The PDK used here is IHP SG13G2 with a modified .lib file: the timing, capacitance and power values were changed, while the .lef, .gds and wire RC files are unchanged. All results below are for the modified .lib, and differ from what the original PDK gives.

## config.mk

```make
export PLATFORM = ihp-sg13g2
export DESIGN_NAME = twobit_pht_ctrl_flat
export DESIGN_NICKNAME = d
export VERILOG_FILES = /design/src/rtl/twobit_pht_ctrl_pkg.sv /design/src/rtl/twobit_pht_ctrl_if.sv /design/src/rtl/twobit_pht_ctrl_fifo.sv /design/src/rtl/twobit_pht_ctrl.sv /design/src/flat_wrapper.sv
export SDC_FILE = /design/constraint.sdc
export NUM_CORES = 1
export LEC_CHECK = 0
export ABC_AREA = 1
export BUFFER_PORTS_ARGS = -buffer_cell sg13g2_buf_2
export CORE_ASPECT_RATIO = 2
export CORE_UTILIZATION = 50
export DETAILED_ROUTE_END_ITERATION = 8
export LIB_FILES = /design/modified/sg13g2_stdcell_typ_1p20V_25C.lib
export PLACE_DENSITY = 0.73
export SYNTH_ARGS = -nofsm -noshare
export SYNTH_HDL_FRONTEND = slang
export SYNTH_SLANG_ARGS = --single-unit
export TNS_END_PERCENT = 1
```

## constraint.sdc

```tcl
create_clock -name clk -period 5.1 [get_ports clk]
set_clock_uncertainty 0.2 [all_clocks]
set_input_delay 0.765 -clock clk [delete_from_list [all_inputs] [get_ports clk]]
set_output_delay 0.765 -clock clk [all_outputs]
set_load 0.1 [all_outputs]
```

## src/rtl/twobit_pht_ctrl_pkg.sv

```systemverilog
// Shared types and helpers for the 2-bit saturating-counter PHT controller.
//   ctr_t      : 2-bit predictor counter, MSB is the predicted direction
//   state_t    : update sequencer states
//   ctr_next() : saturating counter step toward the actual outcome
package twobit_pkg;

   typedef logic [1:0] ctr_t;

   localparam ctr_t CTR_SNT   = 2'd0;
   localparam ctr_t CTR_WNT   = 2'd1;
   localparam ctr_t CTR_WT    = 2'd2;
   localparam ctr_t CTR_ST    = 2'd3;
   localparam ctr_t CTR_RESET = CTR_WNT;

   typedef enum logic [1:0] {
      IDLE   = 2'd0,
      UPD_RD = 2'd1,
      UPD_WR = 2'd2
   } state_t;

   function automatic ctr_t ctr_next(input ctr_t c, input logic taken);
      if (taken) return (c == CTR_ST)  ? c : c + 2'd1;
      else       return (c == CTR_SNT) ? c : c - 2'd1;
   endfunction

endpackage

```

## src/rtl/twobit_pht_ctrl_if.sv

```systemverilog
// Lookup / prediction / resolve handshake bundle of the PHT controller.
//   master : trace front end (drives lk_*, res_valid/res_taken)
//   slave  : twobit_pht_ctrl
interface twobit_pht_ctrl_if
   import twobit_pkg::*;
#(
   parameter int BR_W = 2
);
   logic            lk_valid;
   logic [BR_W-1:0] lk_branch;
   logic            lk_ready;
   logic            pred_valid;
   logic            pred_taken;
   ctr_t            pred_state;
   logic            res_valid;
   logic            res_taken;
   logic            res_ready;

   modport master (
      output lk_valid, lk_branch, res_valid, res_taken,
      input  lk_ready, pred_valid, pred_taken, pred_state, res_ready
   );

   modport slave (
      input  lk_valid, lk_branch, res_valid, res_taken,
      output lk_ready, pred_valid, pred_taken, pred_state, res_ready
   );
endinterface

```

## src/rtl/twobit_pht_ctrl_fifo.sv

```systemverilog
// twobit_inflight_fifo: in-order store of in-flight predictions.
//   clk, reset : clock, async active-low reset
//   push/din   : append entry (ignored when full)
//   pop        : drop head entry (ignored when empty)
//   flush      : drop every entry, wins over push/pop
//   dout       : head entry
//   count      : entries held; full / empty flags
module twobit_inflight_fifo #(
   parameter int W     = 3,
   parameter int DEPTH = 4
) (
   input  logic                      clk,
   input  logic                      reset,
   input  logic                      push,
   input  logic [W-1:0]              din,
   input  logic                      pop,
   input  logic                      flush,
   output logic [W-1:0]              dout,
   output logic [$clog2(DEPTH):0]    count,
   output logic                      full,
   output logic                      empty
);
   localparam int PW = $clog2(DEPTH);
   localparam int CW = PW + 1;

   logic [W-1:0]  mem [DEPTH];
   logic [PW-1:0] wr_ptr, rd_ptr;
   logic          push_ok, pop_ok;

   assign full    = (count == CW'(DEPTH));
   assign empty   = (count == '0);
   assign push_ok = push && !full;
   assign pop_ok  = pop && !empty;
   assign dout    = mem[rd_ptr];

   // payload needs no reset: it is only observed while count says it is valid
   always_ff @(posedge clk)
      if (push_ok) mem[wr_ptr] <= din;

   // DEPTH is a power of two, so the pointers wrap by plain overflow
   always_ff @(posedge clk or negedge reset) begin
      if (!reset) begin
         wr_ptr <= '0;
         rd_ptr <= '0;
         count  <= '0;
      end else if (flush) begin
         wr_ptr <= '0;
         rd_ptr <= '0;
         count  <= '0;
      end else begin
         if (push_ok) wr_ptr <= wr_ptr + PW'(1);
         if (pop_ok)  rd_ptr <= rd_ptr + PW'(1);
         count <= count + CW'(push_ok) - CW'(pop_ok);
      end
   end
endmodule

```

## src/rtl/twobit_pht_ctrl.sv

```systemverilog
// twobit_pht_ctrl: 2-bit saturating predictor table with one access port
// shared by prediction lookups and 3-cycle resolve updates.
//   clk, reset  : clock, async active-low reset
//   pht_bus     : lookup / prediction / resolve handshakes (slave side)
//   flush       : drop all in-flight predictions (table kept)
//   inflight    : in-flight prediction count
//   miss_count  : saturating misprediction count
//   err_orphan  : pulse after a resolve request with nothing in flight
module twobit_pht_ctrl
   import twobit_pkg::*;
#(
   parameter int BR_W       = 2,
   parameter int FIFO_DEPTH = 4,
   parameter int MISS_W     = 32
) (
   input  logic                         clk,
   input  logic                         reset,
   twobit_pht_ctrl_if.slave             pht_bus,
   input  logic                         flush,
   output logic [$clog2(FIFO_DEPTH):0]  inflight,
   output logic [MISS_W-1:0]            miss_count,
   output logic                         err_orphan
);
   localparam int NUM_ENT = 1 << BR_W;

   state_t          state, state_nxt;
   ctr_t            pht [NUM_ENT];
   ctr_t            rd_ctr, lk_ctr, pred_state_q;
   logic            taken_q, flush_pend;
   logic            pred_valid_q, pred_taken_q;
   logic            lk_fire, res_fire;
   logic            fifo_full, fifo_empty, fifo_pop, fifo_flush;
   logic [BR_W:0]   head;
   logic [BR_W-1:0] head_br;
   logic            head_pred;

   assign lk_ctr    = pht[pht_bus.lk_branch];
   assign head_br   = head[BR_W:1];
   assign head_pred = head[0];

   // resolve wins the port; a lookup never fires in a resolve accept cycle
   assign pht_bus.res_ready = (state == IDLE) && !fifo_empty && !flush;
   assign res_fire          = pht_bus.res_valid && pht_bus.res_ready;
   assign pht_bus.lk_ready  = (state == IDLE) && !fifo_full && !flush && !res_fire;
   assign lk_fire           = pht_bus.lk_valid && pht_bus.lk_ready;

   assign pht_bus.pred_valid = pred_valid_q;
   assign pht_bus.pred_taken = pred_taken_q;
   assign pht_bus.pred_state = pred_state_q;

   always_comb begin
      state_nxt  = state;
      fifo_pop   = 1'b0;
      // a flush seen mid-update lets the head update finish, then drops the rest
      fifo_flush = (state == IDLE) && flush;
      case (state)
         IDLE:    if (res_fire) state_nxt = UPD_RD;
         UPD_RD:  state_nxt = UPD_WR;
         UPD_WR: begin
            state_nxt  = IDLE;
            fifo_pop   = 1'b1;
            fifo_flush = flush || flush_pend;
         end
         default: state_nxt = IDLE;
      endcase
   end

   twobit_inflight_fifo #(.W(BR_W + 1), .DEPTH(FIFO_DEPTH)) u_fifo (
      .clk   (clk),
      .reset (reset),
      .push  (lk_fire),
      .din   ({pht_bus.lk_branch, lk_ctr[1]}),
      .pop   (fifo_pop),
      .flush (fifo_flush),
      .dout  (head),
      .count (inflight),
      .full  (fifo_full),
      .empty (fifo_empty)
   );

   always_ff @(posedge clk or negedge reset) begin
      if (!reset) begin
         state        <= IDLE;
         flush_pend   <= 1'b0;
         taken_q      <= 1'b0;
         rd_ctr       <= CTR_RESET;
         pred_valid_q <= 1'b0;
         pred_taken_q <= 1'b0;
         pred_state_q <= CTR_SNT;
         miss_count   <= '0;
         err_orphan   <= 1'b0;
      end else begin
         state        <= state_nxt;
         pred_valid_q <= lk_fire;
         err_orphan   <= pht_bus.res_valid && fifo_empty;
         if (lk_fire) begin
            pred_state_q <= lk_ctr;
            pred_taken_q <= lk_ctr[1];
         end
         if (res_fire) taken_q <= pht_bus.res_taken;
         if (state == UPD_RD) rd_ctr <= pht[head_br];
         if (state == UPD_WR)             flush_pend <= 1'b0;
         else if (flush && state != IDLE) flush_pend <= 1'b1;
         if (state == UPD_WR && taken_q != head_pred && miss_count != '1)
            miss_count <= miss_count + MISS_W'(1);
      end
   end

   always_ff @(posedge clk or negedge reset) begin
      if (!reset) begin
         for (int i = 0; i < NUM_ENT; i++) pht[i] <= CTR_RESET;
      end else if (state == UPD_WR) begin
         pht[head_br] <= ctr_next(rd_ctr, taken_q);
      end
   end
endmodule

```

## src/flat_wrapper.sv

```systemverilog
// flat-port wrapper written by rule: the top's interface ports become plain ports
module twobit_pht_ctrl_flat import twobit_pkg::*;
#(
   parameter int BR_W       = 2,
   parameter int FIFO_DEPTH = 4,
   parameter int MISS_W     = 32
)
  (clk, reset, flush, inflight, miss_count, err_orphan, pht_bus_lk_valid, pht_bus_lk_branch, pht_bus_res_valid, pht_bus_res_taken, pht_bus_lk_ready, pht_bus_pred_valid, pht_bus_pred_taken, pht_bus_pred_state, pht_bus_res_ready);
  twobit_pht_ctrl_if #(.BR_W(BR_W)) pht_bus_i ();
  input  logic clk;
  input  logic reset;
  input  logic flush;
  output logic [$clog2(FIFO_DEPTH):0] inflight;
  output logic [MISS_W-1:0] miss_count;
  output logic err_orphan;
  input wire logic [$bits(pht_bus_i.lk_valid)-1:0] pht_bus_lk_valid;
  input wire logic [$bits(pht_bus_i.lk_branch)-1:0] pht_bus_lk_branch;
  input wire logic [$bits(pht_bus_i.res_valid)-1:0] pht_bus_res_valid;
  input wire logic [$bits(pht_bus_i.res_taken)-1:0] pht_bus_res_taken;
  output wire logic [$bits(pht_bus_i.lk_ready)-1:0] pht_bus_lk_ready;
  output wire logic [$bits(pht_bus_i.pred_valid)-1:0] pht_bus_pred_valid;
  output wire logic [$bits(pht_bus_i.pred_taken)-1:0] pht_bus_pred_taken;
  output wire logic [$bits(pht_bus_i.pred_state)-1:0] pht_bus_pred_state;
  output wire logic [$bits(pht_bus_i.res_ready)-1:0] pht_bus_res_ready;
  assign pht_bus_i.lk_valid = pht_bus_lk_valid;
  assign pht_bus_i.lk_branch = pht_bus_lk_branch;
  assign pht_bus_i.res_valid = pht_bus_res_valid;
  assign pht_bus_i.res_taken = pht_bus_res_taken;
  assign pht_bus_lk_ready = pht_bus_i.lk_ready;
  assign pht_bus_pred_valid = pht_bus_i.pred_valid;
  assign pht_bus_pred_taken = pht_bus_i.pred_taken;
  assign pht_bus_pred_state = pht_bus_i.pred_state;
  assign pht_bus_res_ready = pht_bus_i.res_ready;
  twobit_pht_ctrl #(.BR_W(BR_W), .FIFO_DEPTH(FIFO_DEPTH), .MISS_W(MISS_W)) u_core (.clk(clk), .reset(reset), .pht_bus(pht_bus_i), .flush(flush), .inflight(inflight), .miss_count(miss_count), .err_orphan(err_orphan));
endmodule
```

## ihp-sg13g2_excerpts/config.mk

```make
# Excerpt of ihp-sg13g2/config.mk
# The design's config.mk overrides what is set with ?=.
export DONT_USE_CELLS += \
sg13g2_lgcp_1 \
sg13g2_sighold \
sg13g2_slgcp_1 \
sg13g2_dfrbp_2
export IO_PLACER_V ?= Metal2
export IO_PLACER_H ?= Metal3
export CORE_MARGIN ?= 17.5
export PLACE_DENSITY ?= 0.65
export MIN_ROUTING_LAYER    ?= Metal2
export MAX_ROUTING_LAYER    ?= Metal5
```

## ihp-sg13g2_excerpts/tech.lef

```lef
# Excerpt of ihp-sg13g2/lef/sg13g2_tech.lef
LAYER Metal1
  TYPE ROUTING ;
  DIRECTION HORIZONTAL ;
  PITCH 0.42 ;
  WIDTH 0.16 ;
END Metal1
LAYER Metal2
  TYPE ROUTING ;
  DIRECTION VERTICAL ;
  PITCH 0.48 ;
  WIDTH 0.20 ;
END Metal2
LAYER Metal3
  TYPE ROUTING ;
  DIRECTION HORIZONTAL ;
  PITCH 0.42 ;
  WIDTH 0.20 ;
END Metal3
LAYER Metal4
  TYPE ROUTING ;
  DIRECTION VERTICAL ;
  PITCH 0.48 ;
  WIDTH 0.20 ;
END Metal4
LAYER Metal5
  TYPE ROUTING ;
  DIRECTION HORIZONTAL ;
  PITCH 0.42 ;
  WIDTH 0.20 ;
END Metal5
# Excerpt of ihp-sg13g2/lef/sg13g2_stdcell.lef
SITE CoreSite
  CLASS CORE ;
  SIZE 0.48 BY 3.78 ;
END CoreSite
```

## ihp-sg13g2_excerpts/setRC.tcl

```tcl
# Excerpt of ihp-sg13g2/setRC.tcl
# kohm/um and pF/um, for estimates until the routed wires are extracted.
set_layer_rc -layer Metal2 -resistance 2.53519E-03 -capacitance 1.69121E-04
set_layer_rc -layer Metal3 -resistance 1.54329E-03 -capacitance 1.82832E-04
set_layer_rc -layer Metal4 -resistance 6.31424E-04 -capacitance 1.66454E-04
set_layer_rc -layer Metal5 -resistance 6.84051E-04 -capacitance 8.57431E-05
set_wire_rc -signal -resistance 2.07259E-03 -capacitance 1.73072E-04
set_wire_rc -clock -resistance 2.48603E-03 -capacitance 1.44812E-04
```

## ihp-sg13g2_excerpts/modified/cells.lib

```liberty
/* modified .lib (not the original values) */
/* An excerpt, not the whole library; the values are the modified ones that the flow read. Cells:
   for some kinds of gate, the type with the most total area after synthesis of the first run. It
   also covers part of the worst setup path after layout of the first run. Delay tables are given
   for some arcs of that path, cut to the rows and columns near its slews and loads. The other
   tables are samples, cut to their first index points. Everything else is left out. */
/* /design/modified/sg13g2_stdcell_typ_1p20V_25C.lib (modified) */
library (sg13g2_stdcell_typ_1p20V_25C) {
  delay_model : table_lookup;
  capacitive_load_unit (1,pf);
  leakage_power_unit : "1pW";
  time_unit : "1ns";
  voltage_unit : "1V";
  nom_voltage : 1.2;
  power_lut_template (POWER_7x7ds1) {
    variable_1 : input_transition_time;
    variable_2 : total_output_net_capacitance;
  }
  lu_table_template (TIMING_DELAY_7x7ds1) {
    variable_1 : input_net_transition;
    variable_2 : total_output_net_capacitance;
  }
  power_lut_template (passive_POWER_7x1ds1) {
    variable_1 : input_transition_time;
  }
  cell (sg13g2_a21oi_1) {
    area : 9.072;
    cell_leakage_power : 74.41;
    pin (Y) {
      direction : "output";
      function : "!((A1*A2)+B1)";
      timing () {
        related_pin : "A1";
        timing_sense : negative_unate;
        timing_type : combinational;
        cell_rise (TIMING_DELAY_7x7ds1) {
          index_1 ("0.0186, 0.0966");
          index_2 ("0.001, 0.0234");
          values ( \
            "0.0394046, 0.150111", \
            "0.0610242, 0.177376" \
          );
        }
      }
    }
    pin (A1) {
      direction : "input";
      capacitance : 0.00250155;
    }
    pin (A2) {
      direction : "input";
      capacitance : 0.00253108;
    }
    pin (B1) {
      direction : "input";
      capacitance : 0.00238898;
    }
  }
  cell (sg13g2_and2_1) {
    area : 9.072;
    cell_leakage_power : 107.336;
    pin (X) {
      direction : "output";
      function : "(A*B)";
      timing () {
        related_pin : "A";
        timing_sense : positive_unate;
        timing_type : combinational;
        cell_rise (TIMING_DELAY_7x7ds1) {
          index_1 ("0.0186, 0.0966");
          index_2 ("0.001, 0.0234");
          values ( \
            "0.0669605, 0.136433", \
            "0.0994721, 0.169927" \
          );
        }
      }
    }
    pin (A) {
      direction : "input";
      capacitance : 0.00277139;
    }
    pin (B) {
      direction : "input";
      capacitance : 0.00276437;
    }
  }
  cell (sg13g2_buf_1) {
    area : 7.2576;
    cell_leakage_power : 102.595;
    pin (X) {
      direction : "output";
      function : "A";
    }
    pin (A) {
      direction : "input";
      capacitance : 0.00192388;
    }
  }
  cell (sg13g2_buf_2) {
    area : 9.072;
    pin (X) {
      direction : "output";
      function : "A";
      timing () {
        related_pin : "A";
        timing_sense : positive_unate;
        timing_type : combinational;
        cell_fall (TIMING_DELAY_7x7ds1) {
          index_1 ("0.0186, 0.0966");
          index_2 ("0.001, 0.0468, 0.078, 0.1296, 0.216");
          values ( \
            "0.0512801, 0.102957, 0.132473, 0.180755, 0.261305", \
            "0.0817561, 0.134525, 0.164112, 0.212365, 0.29289" \
          );
        }
      }
    }
    pin (A) {
      direction : "input";
      capacitance : 0.00222637;
    }
  }
  cell (sg13g2_dfrbpq_1) {
    area : 48.9888;
    cell_leakage_power : 423.728;
    pin (Q) {
      direction : "output";
      function : "IQ";
      timing () {
        related_pin : "CLK";
        timing_sense : non_unate;
        timing_type : rising_edge;
        cell_rise (TIMING_DELAY_7x7ds1) {
          index_1 ("0.0186, 0.0966");
          index_2 ("0.001, 0.0234, 0.039");
          values ( \
            "0.19539, 0.276945, 0.33109", \
            "0.242354, 0.324627, 0.378918" \
          );
        }
      }
    }
    pin (CLK) {
      direction : "input";
      capacitance : 0.00268659;
      internal_power () {
        rise_power (passive_POWER_7x1ds1) {
          index_1 ("0.0186, 0.0966, 0.174");
          values ( \
            "0.0160179, 0.0154577, 0.015496" \
          );
        }
      }
    }
    pin (D) {
      direction : "input";
      capacitance : 0.00137703;
    }
    pin (RESET_B) {
      direction : "input";
      capacitance : 0.00493406;
    }
    ff (IQ,IQN) {
      clear : "RESET_B'";
      clocked_on : "CLK";
      next_state : "D";
    }
  }
  cell (sg13g2_inv_1) {
    area : 5.4432;
    cell_leakage_power : 68.6735;
    pin (Y) {
      direction : "output";
      function : "!(A)";
      timing () {
        related_pin : "A";
        timing_sense : negative_unate;
        timing_type : combinational;
        cell_rise (TIMING_DELAY_7x7ds1) {
          index_1 ("0.0186, 0.0966");
          index_2 ("0.001, 0.0234");
          values ( \
            "0.0215929, 0.0891417", \
            "0.0418251, 0.133748" \
          );
        }
      }
    }
    pin (A) {
      direction : "input";
      capacitance : 0.0025807;
    }
  }
  cell (sg13g2_mux2_1) {
    area : 18.144;
    cell_leakage_power : 266.046;
    pin (X) {
      direction : "output";
      function : "(!S*A0)+(S*A1)";
      timing () {
        related_pin : "A0";
        timing_sense : positive_unate;
        timing_type : combinational;
        cell_rise (TIMING_DELAY_7x7ds1) {
          index_1 ("0.0186, 0.0966, 0.174");
          index_2 ("0.001, 0.0234");
          values ( \
            "0.0598771, 0.1134", \
            "0.0867929, 0.140568", \
            "0.105109, 0.159561" \
          );
        }
      }
    }
    pin (A0) {
      direction : "input";
      capacitance : 0.00291958;
    }
    pin (A1) {
      direction : "input";
      capacitance : 0.00302884;
    }
    pin (S) {
      direction : "input";
      capacitance : 0.00530283;
    }
  }
  cell (sg13g2_nand2_1) {
    area : 7.2576;
    cell_leakage_power : 91.8075;
    pin (Y) {
      direction : "output";
      function : "!(A*B)";
      timing () {
        related_pin : "A";
        timing_sense : negative_unate;
        timing_type : combinational;
        cell_fall (TIMING_DELAY_7x7ds1) {
          index_1 ("0.0966, 0.174");
          index_2 ("0.001, 0.0234");
          values ( \
            "0.0497553, 0.155663", \
            "0.0618263, 0.189126" \
          );
        }
      }
      internal_power () {
        related_pin : "B";
        rise_power (POWER_7x7ds1) {
          index_1 ("0.0186, 0.0966, 0.174");
          index_2 ("0.001, 0.0234, 0.039");
          values ( \
            "0.00285804, 0.00307421, 0.00303805", \
            "0.00263453, 0.00287476, 0.00288238", \
            "0.00280498, 0.00278441, 0.00283878" \
          );
        }
      }
    }
    pin (A) {
      direction : "input";
      capacitance : 0.00216445;
    }
    pin (B) {
      direction : "input";
      capacitance : 0.00223359;
    }
  }
  cell (sg13g2_nor2_1) {
    area : 7.2576;
    cell_leakage_power : 62.1926;
    pin (Y) {
      direction : "output";
      function : "!(A+B)";
    }
    pin (A) {
      direction : "input";
      capacitance : 0.00319271;
    }
    pin (B) {
      direction : "input";
      capacitance : 0.00306501;
    }
  }
  cell (sg13g2_nor3_1) {
    area : 9.072;
    pin (Y) {
      direction : "output";
      function : "!(A+B+C)";
      timing () {
        related_pin : "C";
        timing_sense : negative_unate;
        timing_type : combinational;
        cell_fall (TIMING_DELAY_7x7ds1) {
          index_1 ("0.0186, 0.0966");
          index_2 ("0.001, 0.0234, 0.039");
          values ( \
            "0.0281596, 0.0865023, 0.125684", \
            "0.0559596, 0.140943, 0.183699" \
          );
        }
      }
    }
    pin (A) {
      direction : "input";
      capacitance : 0.00316153;
    }
    pin (B) {
      direction : "input";
      capacitance : 0.00317337;
    }
    pin (C) {
      direction : "input";
      capacitance : 0.0030437;
    }
  }
  cell (sg13g2_o21ai_1) {
    area : 9.072;
    cell_leakage_power : 122.841;
    pin (Y) {
      direction : "output";
      function : "!((A1+A2)*B1)";
      timing () {
        related_pin : "A1";
        timing_sense : negative_unate;
        timing_type : combinational;
        cell_rise (TIMING_DELAY_7x7ds1) {
          index_1 ("0.0186, 0.0966");
          index_2 ("0.001, 0.0234");
          values ( \
            "0.0855571, 0.286243", \
            "0.122046, 0.327721" \
          );
        }
      }
    }
    pin (A1) {
      direction : "input";
      capacitance : 0.00343898;
    }
    pin (A2) {
      direction : "input";
      capacitance : 0.00340741;
    }
    pin (B1) {
      direction : "input";
      capacitance : 0.00327382;
    }
  }
  cell (sg13g2_tiehi) {
    area : 7.2576;
    cell_leakage_power : 49.3562;
    pin (L_HI) {
      direction : "output";
      function : "1";
    }
  }
  cell (sg13g2_xnor2_1) {
    area : 14.5152;
    cell_leakage_power : 148.023;
    pin (Y) {
      direction : "output";
      function : "!(A^B)";
      timing () {
        related_pin : "A";
        timing_sense : non_unate;
        timing_type : combinational;
        cell_rise (TIMING_DELAY_7x7ds1) {
          index_1 ("0.0186, 0.0966, 0.174");
          index_2 ("0.001, 0.0234");
          values ( \
            "0.0407971, 0.139811", \
            "0.0614534, 0.163937", \
            "0.0742854, 0.184775" \
          );
        }
      }
      internal_power () {
        related_pin : "B";
        rise_power (POWER_7x7ds1) {
          index_1 ("0.0186, 0.0966, 0.174");
          index_2 ("0.001, 0.0234, 0.039");
          values ( \
            "0.0151139, 0.015051, 0.0147081", \
            "0.0144732, 0.0147727, 0.0146999", \
            "0.0144838, 0.0147992, 0.0146947" \
          );
        }
      }
    }
    pin (A) {
      direction : "input";
      capacitance : 0.00500339;
    }
    pin (B) {
      direction : "input";
      capacitance : 0.0045286;
    }
  }
}
```

# results with the modified .lib
Word level (Yosys, flattened, before mapping)
Memory sizes are Yosys's and may differ from the RTL's.
Cells that the tools add are included.

cells by class
  reductions and logical operators = 27
  bitwise logic cells = 2
  eq/ne operators = 7
  multiplexer cells = 26
  $lt $le $gt $ge = 3
  add/sub/neg operators = 7

operators by type and width
  operator                                                               number
  32-bit by 1-bit adder with 32-bit output, second input constant        1
  32-bit != test, second input constant                                  1
  2-bit 2-to-1 mux                                                       14
  1-bit logical AND                                                      15
  2-bit binary-select mux with 2-bit select                              2
  8-bit bitwise mux                                                      1
  2-bit nonzero test                                                     4
  2-bit by 1-bit adder with 2-bit output, second input constant          3
  3-bit >= comparator, second input constant                             2
  1-bit 2-to-1 mux                                                       6
  2-bit NOT with 3-bit output                                            2
  2-bit demux with 2-bit select                                          1
  2-bit equality test, second input constant                             2
  1-bit logical NOT                                                      4
  2-bit logical NOT                                                      2
  2-bit one-hot mux with 2 select lines                                  1
  3-bit by 1-bit adder with 3-bit output                                 1
  3-bit equality test, second input constant                             1
  3-bit logical NOT                                                      1
  3-bit by 1-bit < comparator with 1-bit output, second input constant   1
  3-bit 2-to-1 mux                                                       1
  3-bit by 1-bit subtractor with 3-bit output                            1
  2-bit by 1-bit equality test with 1-bit output, second input constant  1
  2-bit by 1-bit != test with 1-bit output, second input constant        1
  other kinds (3)                                                        3

word-level totals
  register bits after elaboration = 58
  RAM bits = 12
  memories = 1

memory list
  memory             depth  width  read ports  clocked after Yosys merged registers in  wr ports  RTL line                    RTL
  u_core.u_fifo.mem  4      3      1           0                                        1         twobit_pht_ctrl_fifo.sv:26  logic [W-1:0] mem [DEPTH];

Longest topological paths before layout
Gate-level depths: netlist of the first run.

  depth in word-level cells = 12
  depth in mapped cells = 16
  gate-level depth less buffers = 16

Cells and area by module
From an unflattened synthesis of the first run, not the netlist that was laid out.

second synthesis, totals
  cells, all modules = 383
  area total of the unflattened synthesis = 6241.3 um^2

modules (own cells, without submodules)
  module                instances  cells an instance  area an instance (um^2)  sequential area each (um^2)
  twobit_pht_ctrl       1          265                4465.2                   2449.4
  twobit_inflight_fifo  1          118                1776.2                   930.8

Worst setup path before layout of the first run
OpenSTA, ideal clock, no wires.

  path type = input-to-reg
  from = in flush
  to = reg u_core.u_fifo.count[2]
  data arrival time = 3360 ps
  setup slack = 1387 ps
  required time = 4746 ps
  stages on the path = 15
  cell sequence = inv_1 > nand3_1 > nor2_1 > nand2_1 > inv_1 > nor3_1 > nand2_1 > inv_2 > nor2_1 > nor2_1 > nand2_1 > inv_1 > nor2_1 > a21oi_1 > nor2b_1

on the way
  word-level cells in the longest chain between the ends = 10

ends and longest elaborated chain
  item                                         RTL line                    RTL
  start: declaration                           flat_wrapper.sv:12          input logic flush;
  1-bit logical NOT                            twobit_pht_ctrl.sv:42       assign pht_bus.res_ready = (state == IDLE) && !fifo_empty && !flush;
  1-bit logical AND                            twobit_pht_ctrl.sv:42
  net pht_bus_res_ready                        flat_wrapper.sv:24          output wire logic [$bits(pht_bus_i.res_ready)-1:0] pht_bus_res_ready;
  1-bit logical AND                            twobit_pht_ctrl.sv:43       assign res_fire = pht_bus.res_valid && pht_bus.res_ready;
  1-bit logical NOT                            twobit_pht_ctrl.sv:44       assign pht_bus.lk_ready = (state == IDLE) && !fifo_full && !flush && !res_fire;
  1-bit logical AND                            twobit_pht_ctrl.sv:44
  net pht_bus_lk_ready                         flat_wrapper.sv:20          output wire logic [$bits(pht_bus_i.lk_ready)-1:0] pht_bus_lk_ready;
  1-bit logical AND                            twobit_pht_ctrl.sv:45       assign lk_fire = pht_bus.lk_valid && pht_bus.lk_ready;
  net u_core.lk_fire                           twobit_pht_ctrl.sv:31       logic lk_fire, res_fire;
  1-bit logical AND                            twobit_pht_ctrl_fifo.sv:32  assign push_ok = push && !full;
  3-bit by 1-bit adder with 3-bit output       twobit_pht_ctrl_fifo.sv:53  count <= count + CW'(push_ok) - CW'(pop_ok);
  3-bit by 1-bit subtractor with 3-bit output  twobit_pht_ctrl_fifo.sv:53
  3-bit 2-to-1 mux                             twobit_pht_ctrl_fifo.sv:46  end else if (flush) begin
  end signal: assignment                       twobit_pht_ctrl_fifo.sv:53
  end: declaration                             twobit_pht_ctrl_fifo.sv:19  output logic [$clog2(DEPTH):0] count,

The timed path passes the listed nets, and every way through them passes these cells.
A chain may end at the register's enable or synchronous reset.

Worst setup path in the final report of the first run
  from = in flush
  to = out pht_bus_lk_ready

on the way
  word-level cells in the longest chain between the ends = 5

ends and longest elaborated chain
  item                   RTL line
  1-bit logical NOT (*)  twobit_pht_ctrl.sv:42, twobit_pht_ctrl.sv:44
  1-bit logical AND      twobit_pht_ctrl.sv:42
  1-bit logical AND      twobit_pht_ctrl.sv:43
  1-bit logical NOT      twobit_pht_ctrl.sv:44
  1-bit logical AND (*)  twobit_pht_ctrl.sv:44
  end: declaration       flat_wrapper.sv:20

Mark *: on every way between the ends. The rest lies on a longest branch, timed or not.

The excerpt's cells in the synthesized netlist of the first run
cells by type
  cell type                      number  area of all instances (um^2)
  dfrbpq_1                       69      3380.2
  nand2_1                        53      384.7
  xnor2_1                        22      319.3
  inv_1                          56      304.8
  a21oi_1                        28      254.0
  mux2_1                         12      217.7
  nor2_1                         28      203.2
  o21ai_1                        21      190.5
  buf_1                          6       43.5
  nor3_1                         4       36.3
  and2_1                         1       9.1
  buf_2                          1       9.1
  tiehi                          1       7.3
  types not in the excerpt (13)  60      625.9
  all cells                      362     5985.6

Worst setup path after layout of the first run, arc by arc
Extracted parasitics: loads include the wires, and delays are computed at the effective capacitance, not at the whole load.

launch
  path type = input-to-output
  arrival at the input port = 0.7650 ns

arc by arc
  cell type  arc     transitions   input wire delay (ns)  slew at the input (ns)  fanout  load capacitance (pF)  cell delay (ns)  output arrival (ns)
  buf_2      A to X  fall to fall  0.0001                 0.0002                  1       0.0053                 0.0489           0.8140
  inv_1      A to Y  fall to rise  0.0000                 0.0176                  3       0.0120                 0.0544           0.8685
  nand3_1    C to Y  rise to fall  0.0001                 0.0574                  2       0.0096                 0.1156           0.9841
  nor2_1     A to Y  fall to rise  0.0001                 0.0968                  2       0.0075                 0.1249           1.1091
  nand2_1    A to Y  rise to fall  0.0000                 0.0984                  1       0.0032                 0.0603           1.1694
  inv_1      A to Y  fall to rise  0.0000                 0.0418                  4       0.0147                 0.0734           1.2428
  nor3_1     C to Y  rise to fall  0.0002                 0.0729                  2       0.0068                 0.0673           1.3102
  buf_2      A to X  fall to fall  0.0001                 0.0490                  1       0.1032                 0.1673           1.4776

at the end point
  data arrival time = 1.4791 ns
  required time = 4.1350 ns
  setup slack = 2.6559 ns

# results with the modified .lib
==> results of run 1 <==
cells by family (layout without fill, tap and decap cells):
| kind of cell | after synthesis | in the layout |
|---|---|---|
| other | 1 | 12 |
| AO/OA/AOI/OAI | 55 | 55 |
| flip-flops | 69 | 69 |
| XOR/XNOR | 24 | 24 |
| multiplexers | 12 | 12 |
| buffers and inverters | 65 | 149 |
| AND/OR/NAND/NOR | 136 | 136 |
synthesized netlist by cell type:
master           count  area [um2]
sg13g2_inv_1        56         305
sg13g2_a22oi_1       2        21.7
sg13g2_dfrbpq_1     69        3380
sg13g2_nand2b_1      7        63.5
sg13g2_o21ai_1      21         191
sg13g2_a221oi_1      1        14.5
sg13g2_nor2b_2       2        25.4
sg13g2_nor2b_1       7        63.5
sg13g2_a21oi_1      28         254
sg13g2_nor3_1        4        36.3
sg13g2_buf_1         6        43.5
sg13g2_nand4_1      21         229
sg13g2_nor2_1       28         203
sg13g2_inv_2         1        7.26
sg13g2_xor2_1        2        29.0
sg13g2_nand3b_1      1        12.7
sg13g2_nand3_1      11        99.8
sg13g2_inv_4         1        10.9
sg13g2_tiehi         1        7.26
sg13g2_xnor2_1      22         319
sg13g2_and2_1        1        9.07
sg13g2_mux2_1       12         218
sg13g2_buf_2         1        9.07
sg13g2_nand2_2       1        10.9
sg13g2_nand2_1      53         385
sg13g2_a21o_1        3        38.1
worst max-delay path, cell delays in order:
cell and delay [ns]:
sg13g2_buf_2 0.05, sg13g2_inv_1 0.05, sg13g2_nand3_1 0.12, sg13g2_nor2_1 0.12
sg13g2_nand2_1 0.06, sg13g2_inv_1 0.07, sg13g2_nor3_1 0.07, sg13g2_buf_2 0.17
area by class of cell:
type / count / area, um2 / area share (%)
multi-input cells: 227 / 2220 / 30.2
flip-flops and latches: 69 / 3380 / 45.9
clock buffers: 17 / 749 / 10.2
inverters: 58 / 323 / 4.38
clock inverters: 11 / 59.9 / 0.813
tie cells: 12 / 87.1 / 1.18
repair buffers: 63 / 546 / 7.41
per-layer routing:
metal / GRT usage [%] / up-vias
Metal4: 0.416 / 0
Metal3: 9.43 / 55
Metal1: - / 1400
Metal5: 0 / -
Metal2: 20.8 / 1129
path summary, 6_finish.rpt:
path / to / slack [ns] / cells after the start
max: pht_bus_lk_ready / 2.66 / 8
min: u_core.miss_count[2]$_DFFE_PN0P_ / 0.12 / 1
max reg2reg: u_core.miss_count[24]$_DFFE_PN0P_ / 2.69 / 17
min reg2reg: u_core.miss_count[2]$_DFFE_PN0P_ / 0.12 / 1
max in group asynchronous: u_core.miss_count[3]$_DFFE_PN0P_ / 3.40 / 5
min in group asynchronous: u_core.state[1]$_DFFE_PN0P_ / 0.55 / 1
through the flow:
step | util, % | instance area (um2) | std cells | power, uW
floorplan | - | 6070 | 373 | 1650
global placement | 56.5 | 6560 | 429 | 1750
detailed placement | 56.5 | 6560 | 429 | 1750
CTS | 63.5 | 7370 | 457 | 2640
global route | 63.5 | 7370 | 457 | 2700
finish | 63.5 | 7370 | 457 | 2620
registers in the layout, summed over array words and instances, names as in the netlist:
register,flops
u_core.err_orphan,1
u_core.state,2
u_core.pht_bus.pred_valid,1
u_core.miss_count,32
u_core.u_fifo.mem,12
u_core.u_fifo.count,3
u_core.rd_ctr,2
u_core.pht,8
u_core.pht_bus.pred_state,2
u_core.taken_q,1
u_core.flush_pend,1
u_core.u_fifo.wr_ptr,2
u_core.u_fifo.rd_ptr,2
power breakdown:
group          switching [uW]  internal, uW
clock network             169           706
registers                41.7          1290
logic                     255           162
total                     466          2160
==> results_dict.tcl, run 1 <==
set metrics [dict create \
    run_status "complete, but fails checks" \
    violations_in_the_final_reports "fanout limit" \
    wl_metal3_um 3860 \
    fill_cells 594 \
    synth.mux.area_fraction_pct 3.64 \
    detail_route.vias_per_cell 5.65 \
    hold_crit_start "u_core.miss_count[2]$_DFFE_PN0P_" \
    synth_comb_area_leader "simple AND/OR/NAND/NOR gates" \
    initial_antenna_violation_count 0 \
    cts_made_buffers 17 \
    vdd_drop_max_v 0.00372 \
    postSynthCellCount 362 \
    ys_seq_elements 69 \
    synth.cell_area_um2 5990 \
    post_synthesis_share_of_cell_area_spent_on_and_or_nand_and_nor_gates_pct 19.0 \
    floorplan.die.height_um 190 \
    synth_cell_types 26 \
    grt_pass1_wl_um 16700 \
    timing_worst_slew_pin_value_ns 0.305 \
    ios 50 \
    route.final.wire_length_um 10400 \
    synth.yosys.warnings 1 \
    drive_above_1_share_pct 15.5 \
    global_route.overflow_total 0 \
    pre_cts_slack_ns 2.66 \
    setup_total_negative_slack_ns 0 \
    worst_setup_path_end_kind "output port" \
    synth_compound_gate_area_share_pct 8.67 \
    postcts_resize_cnt 0 \
    fmax_mhz 409 \
    first_global_vias 2612 \
    setup.worst_path.start "flush" \
    synthesis.area_per_instance_um2 16.5 \
    cellPowerDensity_nw_per_um2 356 \
    route.detailed.drc 0 \
    worst-endpoint-required_ns 4.14 \
    insertion_delay_ns 0.22 \
    design.final.nets 456 \
    n_antenna_cell 0 \
    timing.final.crit_period_ns 2.44 \
    clock_tree_from_tritoncts "built" \
    avgRoutedWirePerCell_um 22.7 \
    report.final.slew_viol_count 0 \
    endpoint_arrival_time_on_the_critical_path_ns 1.48 \
    floorplan.core_area_um2 11600 \
    min-delay-path-class "flop to flop" \
    fp.dieW_um 112 \
    commonest_cells_after_routing_fill_and_taps_aside "sg13g2_dfrbpq_1 (69), sg13g2_inv_1 (67), sg13g2_nand2_1 (53)" \
    setup-violations-final 0 \
    drv_fanout 1 \
    cts_hold_repair.buffers 0 \
    layout.cells.most_common "sg13g2_dfrbpq_1" \
    htree_num_levels 4 \
    clock_tree.buffer_depth 2 \
    maxUsedRoutingLayer "Metal4" \
    metal2Wirelength_um 6050 \
    taps 0 \
    numClockSinks 69 \
    synthToLayoutAreaGrowth_pct 23.1 \
    ant_nets 0 \
    period_share_pct 47.9 \
    drt_first_pass_iters 4 \
    r2r-start "u_core.miss_count[0]$_DFFE_PN0P_" \
    drt_iter0_drc 172 \
    clkSlewWorstSetupHoldPaths_ns 0.02 \
    worst_slack_setup_final_ns 2.66 \
    leakagePower_uw 0.270 \
    rsz_0062_raised_after_global_routing "false" \
    timing.slew.headroom_pct 87.8 \
    metal4WireLength_um 454 \
    dieArea_um2 21300 \
    hold_viol 0 \
    maximum_number_of_pins_on_one_net_before_global_route_repair 17 \
    std_cell_rows 40 \
    post_cts.repair.setup_buffers 0 \
    worstPathMaxFanout 4 \
    post_synth_xor_area_fraction_pct 5.82 \
    hold_ws_ns 0.124 \
    detailroute.via_count 2584 \
    synth.yosys.seq_area_share_pct 56.5 \
    hpwl_um 8370 \
    start_util_pct 51.5 \
    critical_path_launch_point_type "input port" \
    gp_congestion 0.541 \
    max_cap_violations 0 \
    grt_util_all_layers_pct 7.33 \
    clk_root_buffer_cell "sg13g2_buf_8" \
    port_buffers 49 \
    crit_type "input port to output port" \
]
Power figures use the tool's default switching activity.
==> inputs of run 2 (changes only) <==
- PLACE_DENSITY: 0.73 -> 0.76
- clock period: 5.1 -> 2 ns (I/O delays scaled with it)
# results with the modified .lib
==> results_dict.tcl, run 2 (synthesis results as in run 1) <==
set metrics [dict create \
    insertion_delay_ns 0.22 \
    critical_path_launch_point_type "flop" \
    grt_util_all_layers_pct 7.77 \
    clkSlewWorstSetupHoldPaths_ns 0.02 \
    grt_pass1_wl_um 17800 \
    grt.metal4_usage_pct 0.373 \
    path_delay_family "simple AND/OR/NAND/NOR gates" \
    taps 0 \
    gp_congestion 0.496 \
    timing.slew.headroom_pct 85.9 \
    crit_type "flop to flop" \
    max_cap_violations 0 \
    avgRoutedWirePerCell_um 23.6 \
    floorplan.core_area_um2 11600 \
    worst-endpoint-required_ns 1.87 \
    worst_setup_path_end_kind "flop" \
    critical-path-slowest-cell "sg13g2_dfrbpq_1" \
    crit_chain "nand3_1 -> nor2b_1 -> nand4_1 -> nor2b_1 -> nand4_1 -> nor2b_1 -> nand4_1 -> nor2_2 -> nand4_1 -> buf_2 -> nor2b_2 -> nand4_1 -> xnor2_1" \
    synthToLayoutAreaGrowth_pct 26.4 \
    setup-violations-final 0 \
    period_share_pct 99.2 \
    grtUsagemetal3_pct 9.23 \
    setup_total_negative_slack_ns 0 \
    fmax_mhz 504 \
    violations_in_the_final_reports "fanout limit" \
    grt_use_metal2_pct 23.0 \
    timing_worst_slew_pin_value_ns 0.352 \
    cts_made_buffers 17 \
    report.final.slew_viol_count 0 \
    drive_above_1_share_pct 19.8 \
    hpwl_um 8860 \
    timing.final.crit_period_ns 1.98 \
    drt_iter0_drc 149 \
    route.final.wire_length_um 11200 \
    global_route.overflow_total 0 \
    std_cell_rows 40 \
    biggestRegsByFlops "u_core.miss_count: 32 flops, u_core.u_fifo.mem: 12 flops, u_core.pht: 8 flops" \
    hold_viol 0 \
    cellPowerDensity_nw_per_um2 893 \
    vdd_drop_max_v 0.0122 \
    run_status "complete, but fails checks" \
    cp_common_cell "sg13g2_nand4_1" \
    maximum_number_of_pins_on_one_net_before_global_route_repair 17 \
    numClockSinks 69 \
    detailroute.via_count 2731 \
    max_reg_flops 32 \
    detail_route.vias_per_cell 5.75 \
    ios 50 \
    start_util_pct 51.5 \
    design.final.nets 474 \
    leakagePower_uw 0.268 \
    util_after_layout_pct 65.2 \
    ant_nets 0 \
    initial_antenna_violation_count 0 \
    clock_tree_from_tritoncts "built" \
    floorplan.die.height_um 190 \
    cts_hold_repair.buffers 0 \
    pre_cts_slack_ns 0.00220 \
    drv_fanout 1 \
    critical_path.max_stage_delay_ns 0.22 \
    clock_tree.buffer_depth 2 \
    port_buffers 49 \
    critical_path.n_buffers_inverters 1 \
    worst_slack_setup_final_ns 0.0162 \
    first_global_vias 2635 \
    worstPathMaxFanout 2 \
    layout.cells.most_common "sg13g2_dfrbpq_1" \
    register_bank_with_the_most_flops "u_core.miss_count" \
    global_routing_s_busiest_layer "Metal2" \
    commonest_cells_after_routing_fill_and_taps_aside "sg13g2_dfrbpq_1 (66), sg13g2_inv_1 (62), sg13g2_buf_2 (54)" \
    route.detailed.drc 0 \
    n_antenna_cell 0 \
    drt_first_pass_iters 4 \
    dieArea_um2 21300 \
    rsz_0062_raised_after_global_routing "true" \
    htree_num_levels 4 \
    endpoint_arrival_time_on_the_critical_path_ns 1.86 \
    clk_root_buffer_cell "sg13g2_buf_8" \
    min-delay-path-class "input port to flop" \
    totalPowerFinal_uw 6760 \
    fp.dieW_um 112 \
]
==> run 2: changes by cell type in the layout (fill, tap and decap cells not counted), sizes merged <==
cell  before  now
buf       80   98
==> run 2: timing repair <==
| item | CTS | global route |
|---|---|---|
| gates resized for setup | 1 | 5 |
| cloned | 0 | 0 |
| pin swaps | 0 | 4 |
| endpoints found under the setup margin | 1 | 29 |
| setup buffers | 0 | 4 |
==> run 2: metal layers <==
layer / wire length (um) / vias up
Metal2: 6720 / 1205
Metal5: 0 / -
Metal3: 3870 / 84
Metal1: - / 1442
Metal4: 633 / 0
==> run 2: worst paths after layout <==
| path | start | end | slack, ns | cells past startpoint |
|---|---|---|---|---|
| worst max-delay path | u_core.miss_count[2]$_DFFE_PN0P_ | u_core.miss_count[30]$_DFFE_PN0P_ | 0.02 | 13 |
| min in group asynchronous | reset | u_core.miss_count[20]$_DFFE_PN0P_ | 0.13 | 1 |
| worst max register to register | u_core.miss_count[2]$_DFFE_PN0P_ | u_core.miss_count[30]$_DFFE_PN0P_ | 0.02 | 13 |
| worst min-delay path | pht_bus_res_valid | u_core.err_orphan$_DFF_PN0_ | 0.03 | 3 |
| max in group asynchronous | reset | u_core.u_fifo.count[0]$_DFF_PN0_ | 0.99 | 4 |
| worst min register to register | u_core.u_fifo.mem[2][1]$_DFFE_PP_ | u_core.u_fifo.mem[2][1]$_DFFE_PP_ | 0.14 | 2 |
==> run 2: power by group <==
part	switching, uW	internal (uW)
sequential	95.0	3290
clock	444	1800
combinational	684	443
==> run 2: per-stage QoR <==
stage	cell area (um2)	std cells	hold slack [ns]
2_1_floorplan	6110	373	0.111
3_3_place_gp	6710	443	0.123
3_5_place_dp	6710	443	0.124
4_1_cts	7520	471	0.0115
5_1_grt	7570	475	0.00530
6_report	7570	475	0.0286
==> run 2: final cells by class <==
type / instances / area, um2
Fill cell: 547 / 4050
Inverter: 58 / 336
Tie cell: 12 / 87.1
Clock inverter: 11 / 59.9
Clock buffer: 17 / 749
Timing Repair Buffer: 81 / 686
Sequential cell: 69 / 3390
Multi-Input combinational cell: 227 / 2260
==> run 2: tightest hold or removal path: stages <==
cell,delay (ns)
sg13g2_buf_2,0.05
sg13g2_nand2_1,0.03
sg13g2_inv_1,0.03
==> inputs of run 3 (changes only) <==
- PLACE_DENSITY: 0.76 -> default
- PLACE_DENSITY_LB_ADDON: default -> 0.3
- RECOVER_POWER: default -> 25
# results with the modified .lib
==> results_dict.tcl, run 3 (synthesis results as in run 1) <==
set metrics [dict create \
    hold_ws_ns 0.0244 \
    avgRoutedWirePerCell_um 23.4 \
    fmax_mhz 465 \
    worst-endpoint-required_ns 1.87 \
    worst_slack_setup_final_ns -0.152 \
    cellPowerDensity_nw_per_um2 851 \
    floorplan.core_area_um2 11600 \
    insertion_delay_ns 0.22 \
    drv_fanout 1 \
    drt_first_pass_iters 4 \
    global_route.overflow_total 0 \
    timing.slew.headroom_pct 85.8 \
    critical-path-slowest-cell "sg13g2_dfrbpq_1" \
    grt_pass1_wl_um 19300 \
    totalPowerFinal_uw 6810 \
    clock_tree.buffer_depth 2 \
    port_buffers 49 \
    crit_chain "nand3_1 -> nor2b_2 -> nand4_1 -> nor2b_1 -> buf_1 -> nand4_1 -> buf_2 -> nor2b_2 -> nand4_1 -> nor2_2 -> nand4_1 -> buf_2 -> nor2b_2 -> nand4_1 -> xnor2_1" \
    initial_antenna_violation_count 0 \
    util_after_layout_pct 68.9 \
    critical_path.max_stage_delay_ns 0.22 \
    route.final.wire_length_um 12200 \
    floorplan.die.height_um 190 \
    grt_use_metal2_pct 24.7 \
    placed_area_um2 6680 \
    detailroute.via_count 2988 \
    max_cap_violations 0 \
    htree_num_levels 4 \
    fp.dieW_um 112 \
    route.detailed.drc 0 \
    setup_total_negative_slack_ns -0.935 \
    design_area_um2 8010 \
    ant_nets 0 \
    commonest_cells_after_routing_fill_and_taps_aside "sg13g2_buf_1 (65), sg13g2_dfrbpq_1 (65), sg13g2_inv_1 (60), sg13g2_buf_2 (60), sg13g2_nand2_1 (43)" \
    start_util_pct 51.5 \
    run_status "complete, but fails checks" \
    gp_congestion 0.471 \
    period_share_pct 108 \
    violations_in_the_final_reports "fanout limit, setup timing" \
    ios 50 \
    std_cell_rows 40 \
    clk_root_buffer_cell "sg13g2_buf_8" \
    rsz_0062_raised_after_global_routing "true" \
    register_bank_with_the_most_flops "u_core.miss_count" \
    cts_made_buffers 17 \
    hold_viol 0 \
    clock_tree_from_tritoncts "built" \
    worst_setup_path_end_kind "flop" \
    global_routing_s_busiest_layer "Metal2" \
    reg2reg_setup_slack_ns -0.15 \
    n_antenna_cell 0 \
    first_global_vias 2837 \
    maximum_number_of_pins_on_one_net_before_global_route_repair 17 \
    synthToLayoutAreaGrowth_pct 33.7 \
    cp_common_cell "sg13g2_nand4_1" \
    drive_above_1_share_pct 23.0 \
    biggestRegsByFlops "u_core.miss_count: 32 flops, u_core.u_fifo.mem: 12 flops, u_core.pht: 8 flops" \
    max_reg_flops 32 \
    drt_iter0_drc 181 \
    timing_worst_slew_pin_value_ns 0.357 \
    fill_cells 530 \
    hpwl_um 8580 \
    taps 0 \
    grtUsagemetal3_pct 10.1 \
    dieArea_um2 21300 \
    grt.metal4_usage_pct 0.636 \
    endpoint_arrival_time_on_the_critical_path_ns 2.03 \
    critical_path_launch_point_type "flop" \
    setup-violations-final 20 \
    grt_util_all_layers_pct 8.43 \
    design.final.nets 517 \
    vdd_drop_max_v 0.0100 \
    min-delay-path-class "input port to flop" \
    detail_route.vias_per_cell 5.72 \
    numClockSinks 69 \
    crit_type "flop to flop" \
    worstPathMaxFanout 2 \
    clkSlewWorstSetupHoldPaths_ns 0.02 \
    report.final.slew_viol_count 0 \
    leakagePower_uw 0.251 \
    cts_hold_repair.buffers 0 \
    timing.final.crit_period_ns 2.15 \
]
## run 3: cell count changes in the layout (fill, tap and decap cells not counted), moves of 3 or more
| cell | delta |
|---|---|
| sg13g2_buf_2 | +6 |
| sg13g2_buf_1 | +38 |
| sg13g2_nor2b_2 | +3 |
| sg13g2_nand2_2 | +9 |
| sg13g2_nand2_1 | -9 |
| sg13g2_nor2b_1 | -3 |
## run 3: area by class of cell
type | count | area, um2 | area share, %
Sequential cell | 69 | 3390 | 42.3
Inverter | 58 | 339 | 4.24
Timing Repair Buffer | 124 | 1040 | 13.0
Multi-Input combinational cell | 227 | 2310 | 28.9
Tie cell | 12 | 87.1 | 1.09
Clock buffer | 21 | 778 | 9.72
Clock inverter | 11 | 59.9 | 0.748
## run 3: repair_timing
item / 4_1_cts / 5_1_grt
pin swaps: 2 / 10
endpoints found under the setup margin: 3 / 32
gates resized for setup: 1 / 37
setup buffers: 45 / 11
cloned: 0 / 0
## run 3: worst paths after layout
check	cells past startpoint	from	to
worst max register to register	15	u_core.miss_count[1]$_DFFE_PN0P_	u_core.miss_count[30]$_DFFE_PN0P_
min in group asynchronous	1	reset	u_core.pht[2]$_DFFE_PN1P_
worst max-delay path	15	u_core.miss_count[1]$_DFFE_PN0P_	u_core.miss_count[30]$_DFFE_PN0P_
worst min register to register	1	u_core.miss_count[30]$_DFFE_PN0P_	u_core.miss_count[30]$_DFFE_PN0P_
max in group asynchronous	3	reset	u_core.u_fifo.count[0]$_DFF_PN0_
worst min-delay path	3	pht_bus_res_valid	u_core.err_orphan$_DFF_PN0_
## run 3: per-layer routing
metal | part of all wire [%] | routed length, um
Metal2 | 59 | 7260
Metal3 | 34 | 4120
Metal4 | 6.7 | 823
Metal5 | 0.033 | 4
## run 3: worst max-delay path, delay by kind of cell, from the launching register on
kind,cells,cell delay (ns)
simple gates,11,1.23
xor+xnor,1,0.09
buf+inv,3,0.27
flops,1,0.22
## run 3: power by group
group | internal [uW] | switching (uW)
clock | 1840 | 456
sequential | 3290 | 90.5
combinational | 454 | 691
total | 5580 | 1240
## run 3: metrics by stage
| stage | setup slack, ns | cells |
|---|---|---|
| finish | -0.152 | 522 |
| global route | -0.254 | 522 |
| CTS | 0.0125 | 516 |
| detailed placement | -0.0729 | 439 |
| global placement | -0.0284 | 439 |
| floorplan | -0.563 | 373 |
